### src/rtl/rgb_level_pwm.sv
// rtl/rgb_level_pwm.sv - three-channel BCD level store with period-latched PWM drive
// The encoder steps the selected channel; the PWM shadows pick up new levels only at period ends.
module rgb_level_pwm #(
  parameter int         PRESCALE  = 1,
  parameter logic [7:0] LEVEL_MAX = 8'h99
) (
  input  logic       CLK,
  input  logic       RST,
  input  logic       inc,
  input  logic       dec,
  input  logic       sel,
  output logic [1:0] chan,
  output logic [7:0] level_r,
  output logic [7:0] level_g,
  output logic [7:0] level_b,
  output logic       pwm_r,
  output logic       pwm_g,
  output logic       pwm_b
);

  typedef enum logic [1:0] {
    CH_R = 2'b00,
    CH_G = 2'b01,
    CH_B = 2'b10
  } chan_t;

  localparam logic [15:0] PS_LAST = 16'(PRESCALE - 1);

  chan_t       state_q, state_d;
  logic [7:0]  cur_level;
  logic [7:0]  next_level;
  logic        step_up, step_dn;
  logic [15:0] ps_cnt_q;
  logic        tick;
  logic [7:0]  phase_q;
  logic [7:0]  shadow_r_q, shadow_g_q, shadow_b_q;

  function automatic logic [7:0] bcd_succ(input logic [7:0] v);
    logic [3:0] u;
    logic [3:0] t;
    u = v[3:0];
    t = v[7:4];
    if (u == 4'd9) begin
      u = 4'd0;
      t = (t == 4'd9) ? 4'd0 : t + 4'd1;
    end else begin
      u = u + 4'd1;
    end
    return {t, u};
  endfunction

  function automatic logic [7:0] bcd_pred(input logic [7:0] v);
    logic [3:0] u;
    logic [3:0] t;
    u = v[3:0];
    t = v[7:4];
    if (u == 4'd0) begin
      u = 4'd9;
      t = (t == 4'd0) ? 4'd9 : t - 4'd1;
    end else begin
      u = u - 4'd1;
    end
    return {t, u};
  endfunction

  // Channel selector: the unused code 2'b11 falls back to R.
  always_ff @(posedge CLK) begin
    if (RST) state_q <= CH_R;
    else     state_q <= state_d;
  end

  always_comb begin
    state_d = state_q;
    if (sel) begin
      case (state_q)
        CH_R:    state_d = CH_G;
        CH_G:    state_d = CH_B;
        CH_B:    state_d = CH_R;
        default: state_d = CH_R;
      endcase
    end
  end

  assign chan = state_q;

  // Step decision uses the channel active before the edge, so sel+inc steps the old channel.
  always_comb begin
    cur_level = 8'h00;
    case (state_q)
      CH_R:    cur_level = level_r;
      CH_G:    cur_level = level_g;
      CH_B:    cur_level = level_b;
      default: cur_level = 8'h00;
    endcase
    step_up    = inc && !dec && (cur_level < LEVEL_MAX);
    step_dn    = dec && !inc && (cur_level != 8'h00);
    next_level = step_up ? bcd_succ(cur_level) : bcd_pred(cur_level);
  end

  always_ff @(posedge CLK) begin
    if (RST) begin
      level_r <= 8'h00;
      level_g <= 8'h00;
      level_b <= 8'h00;
    end else if (step_up || step_dn) begin
      case (state_q)
        CH_R:    level_r <= next_level;
        CH_G:    level_g <= next_level;
        CH_B:    level_b <= next_level;
        default: ;
      endcase
    end
  end

  assign tick = (ps_cnt_q == PS_LAST);

  always_ff @(posedge CLK) begin
    if (RST)       ps_cnt_q <= 16'd0;
    else if (tick) ps_cnt_q <= 16'd0;
    else           ps_cnt_q <= ps_cnt_q + 16'd1;
  end

  // Phase runs 00..99 in BCD; the successor of 99 is 00.
  always_ff @(posedge CLK) begin
    if (RST)       phase_q <= 8'h00;
    else if (tick) phase_q <= bcd_succ(phase_q);
  end

  always_ff @(posedge CLK) begin
    if (RST) begin
      shadow_r_q <= 8'h00;
      shadow_g_q <= 8'h00;
      shadow_b_q <= 8'h00;
    end else if (tick && (phase_q == 8'h99)) begin
      shadow_r_q <= level_r;
      shadow_g_q <= level_g;
      shadow_b_q <= level_b;
    end
  end

  // BCD values order the same as plain unsigned bytes, so a binary compare suffices.
  always_ff @(posedge CLK) begin
    if (RST) begin
      pwm_r <= 1'b0;
      pwm_g <= 1'b0;
      pwm_b <= 1'b0;
    end else begin
      pwm_r <= (phase_q < shadow_r_q);
      pwm_g <= (phase_q < shadow_g_q);
      pwm_b <= (phase_q < shadow_b_q);
    end
  end

endmodule

### config.mk
export PLATFORM = ihp-sg13g2
export DESIGN_NAME = rgb_level_pwm
export DESIGN_NICKNAME = d
export VERILOG_FILES = /design/src/rtl/rgb_level_pwm.sv
export SDC_FILE = /design/constraint.sdc
export NUM_CORES = 1
export LEC_CHECK = 0
export BUFFER_PORTS_ARGS = -buffer_cell sg13g2_buf_2
export CAP_MARGIN = 20
export CORE_MARGIN = 24
export CORE_UTILIZATION = 45
export CTS_CLUSTER_DIAMETER = 50
export DETAILED_ROUTE_END_ITERATION = 10
export PLACE_DENSITY = 0.59
export SLEW_MARGIN = 5
export SYNTH_ARGS = -nofsm -noshare
export SYNTH_HDL_FRONTEND = slang
export SYNTH_SLANG_ARGS = --single-unit
### constraint.sdc
create_clock -name CLK -period 1.9 [get_ports CLK]
set_input_delay 0.19 -clock CLK [delete_from_list [all_inputs] [get_ports CLK]]
set_output_delay 0.19 -clock CLK [all_outputs]
set_load 0.03 [all_outputs]
==> flow_summary.yaml <==
layout:
  finalNonFillerCells: 703
  fillers: 1061
  area_delta_synth_final_pct: 15.16
  antenna_cells: 0
  nets: 707
  final_area_um2: 9703
  final_layout_size_suffix_gt1_share_pct: 10.53
sta:
  drv_fanout: 1
  setup_violations: 0
  relSlewSlack_pct: 88.55
  rsz0062_at_grt: "true"
  holdWs_ps: 54.25
  fin_crit_ps: 1769
  worst_pin_slew_ps: 287.1
  fin_skew_ps: 7.331
  drv_slew: 0
  hold_viol: 0
  max_clock_freq_ghz: 0.5653
  period_share_pct: 93.10
  fin_ws_ps: 131.0
worst_hold_path:
  hold_end: "shadow_b_q[6]"
  whs_path_depth: 2
  hold_class: "input port to flip-flop"
  hold_start: "RST"
routing:
  vias: 4142
  wl_metal3_um: 6077
  first_pass_iters: 4
  ant_nets: 0
  totalWireLength_um: 15800
  wl_per_cell_um: 22.48
  wirelength_metal2_um: 9001
  drt_iter0_drc: 228
  wl_metal4_um: 725
  drc: 0
  vias_per_cell: 5.892
synth:
  yosys_register_bits: 77
  netlist_instances: 556
  netlist_top_cells_count: "79 x nand2_1, 77 x dfrbpq_1, 58 x a21oi_1"
  synth.most_common_cell: "nand2_1"
  ys_warn_count: 1
  post-synth-top-area-fraction_pct: 44.77
  ys_types: 35
  synthTopCellsByArea: "dfrbpq_1 45%, nand2_1 6.8%, a21oi_1 6.2%"
  synth_area_um2: 8426
  avgSynthCellArea_um2: 15.15
  yosys.area.top_type: "dfrbpq_1"
  synth-main-ff-cell: "dfrbpq_1"
  ys_seq_area_share_pct: 44.77
cts:
  numClockSinks: 77
  cts_hold_buf: 0
  htree_levels: 4
  clk_path_buf_depth: 2
  clk_latency_ps: 340
  clockRootBuffer: "buf_4"
  cts_buffers: 17
  clkTransAtPathRegs_ps: 40
  cts_tree: "done"
global_routing:
  grt_max_degree: 17
  grt_use_total_pct: 6.382
  grt_pass1_wl_um: 25330
  antenna_found_initial: 0
  grt_pass1_vias: 4015
  grt_overflow: 0
placement:
  preCtsSetupSlack_ps: 94.50
  place_inst: 678
  place_hpwl_um: 12410
  dpl_cell_area_um2: 9244
  port-buffer-count: 33
  gp_congestion: 0.4715
critical_path:
  r2r_cells: 11
  endpoint_kind: "flip-flop"
  crit-reg2reg-launch: "chan[0]"
  cp.required_ps: 2100
  reg2reg_slack_ps: 130
  start_kind: "flip-flop"
  timing_worst_setup_path_type: "flip-flop to flip-flop"
  arrival_ps: 1970
  r2r_end: "level_r[1]"
  worstPathMaxFanout: 8
pwr:
  p_int_mw: 3.200
  ir_worst_vdd_mv: 13.92
  switchingPower_uw: 940.3
  switching_share_pct: 22.71
  p_comb_share_pct: 17.3
  power_density_nw_per_um2: 426.8
  p_seq_share_pct: 56.6
  clkPwrFrac_pct: 26.1
  p_leak_nw: 558.5
status:
  status: "finished, violations left"
  violations: "max-fanout violations"
floorplanning:
  die_y_um: 184.8
  die-area_um2: 34160
  start_util_pct: 46.56
  tap_cells: 0
  fp.dieW_um: 184.8
  design.core.area_um2: 18100
  io_pins: 34
  row_count: 35
run:
  maxCapViolations: 0
[kinds of logic (layout without fill, tap and decap cells)]
logic type      count (synthesis)  after routing  synth area share [%]
compound gates                116            116                 14.10
mux                            17             17                 3.661
xor+xnor                       20             20                 3.446
simple gates                  261            261                 27.18
other cells                     1             77               0.08614
flops                          77             77                 44.77
buf+inv                        64            135                 6.762
[worst max-delay path, stage by stage, from the launching register on]
cell and delay [ps]:
dfrbpq_1 180, buf_2 130, mux2_1 200, a22oi_1 200, buf_1 140, and2_1 110, nand3_1 130, buf_1 120
a22oi_1 100, buf_2 150, nor4_1 70, nor3_1 110
[layout make-up]
type | count | area [um2] | area share (%)
sequential | 77 | 3772 | 38.87
tie | 77 | 558.8 | 5.759
clock buffer | 17 | 391.9 | 4.039
multi-input combinational | 414 | 4084 | 42.09
inverter | 20 | 108.9 | 1.122
clock inverter | 3 | 16.33 | 0.1683
timing repair buffer | 95 | 771.1 | 7.947
[cells in the final DEF (no fill, tap or decap), types with 2 or more instances in the layout]
cell type | Yosys | layout
and3_1 | 2 | 2
nor3_1 | 10 | 10
or3_1 | 2 | 2
nand3_1 | 23 | 23
dfrbpq_1 | 77 | 77
nor2_2 | 1 | 2
nor2_1 | 46 | 45
nor2b_1 | 22 | 21
buf_1 | 23 | 53
a21oi_1 | 58 | 58
mux2_1 | 17 | 17
inv_1 | 20 | 23
nand2_1 | 79 | 79
and4_1 | 2 | 2
tiehi | 1 | 77
buf_8 | 2 | 16
and2_1 | 13 | 13
nor3_2 | 7 | 7
nand4_1 | 8 | 8
a221oi_1 | 12 | 12
nand2b_1 | 23 | 23
nor4_1 | 10 | 10
a21o_1 | 13 | 13
xor2_1 | 8 | 8
xnor2_1 | 12 | 12
nor2b_2 | 2 | 3
buf_4 | 7 | 2
a22oi_1 | 13 | 13
o21ai_1 | 20 | 20
buf_2 | 11 | 41
nand3b_1 | 4 | 4
or2_1 | 4 | 4
nand2_2 | 2 | 2
[through the flow]
step / util (%) / total power [mW] / TNS (ps)
6_report: 53.61 / 4.141 / 0
5_1_grt: 53.61 / 4.310 / -28.62
4_1_cts: 53.33 / 4.148 / 0
3_5_place_dp: 51.08 / 3.055 / 0
3_3_place_gp: 51.08 / 3.051 / 0
2_1_floorplan: - / 2.882 / 0
[power by group through the flow]
stage	logic (mW)	clock network, mW	registers, mW
6_report	0.717	1.08	2.34
5_1_grt	0.783	1.18	2.35
4_1_cts	0.690	1.11	2.35
3_5_place_dp	0.686	0	2.37
3_3_place_gp	0.683	0	2.37
2_1_floorplan	0.480	0	2.40
[sequential cells by signal, summed over array words and instances (netlist names)]
register    count
level_r         8
shadow_r_q      8
shadow_g_q      8
level_g         8
shadow_b_q      8
pwm_b           1
phase_q         8
pwm_g           1
level_b         8
pwm_r           1
ps_cnt_q       16
chan            2
[what timing repair did]
action / 4_1_cts / 5_1_grt
setup endpoints to repair: 0 / 9
setup buffers: 0 / 5
hold endpoints to repair: 0 / 0
gates resized for setup: 0 / 6
[routing by layer]
metal	GRT usage [%]	share of wire, %	vias to the layer above
Metal5	0	0	-
Metal1	-	-	2172
Metal2	17.34	57	1835
Metal4	0.07949	4.6	0
Metal3	9.054	38	135
[how the worst max path moves through the flow]
stage | slack, ps | from | cells past startpoint | end
after floorplan | 100 | chan[0] | 10 | level_b[1]
after global placement | 150 | chan[0] | 10 | level_b[2]
after detailed placement | 90 | chan[1] | 10 | level_b[2]
after CTS | 80 | chan[0] | 10 | level_b[2]
after global routing | -20 | chan[1] | 9 | level_r[1]
final | 130 | chan[0] | 11 | level_r[1]
Power figures use the tool's default switching activity.
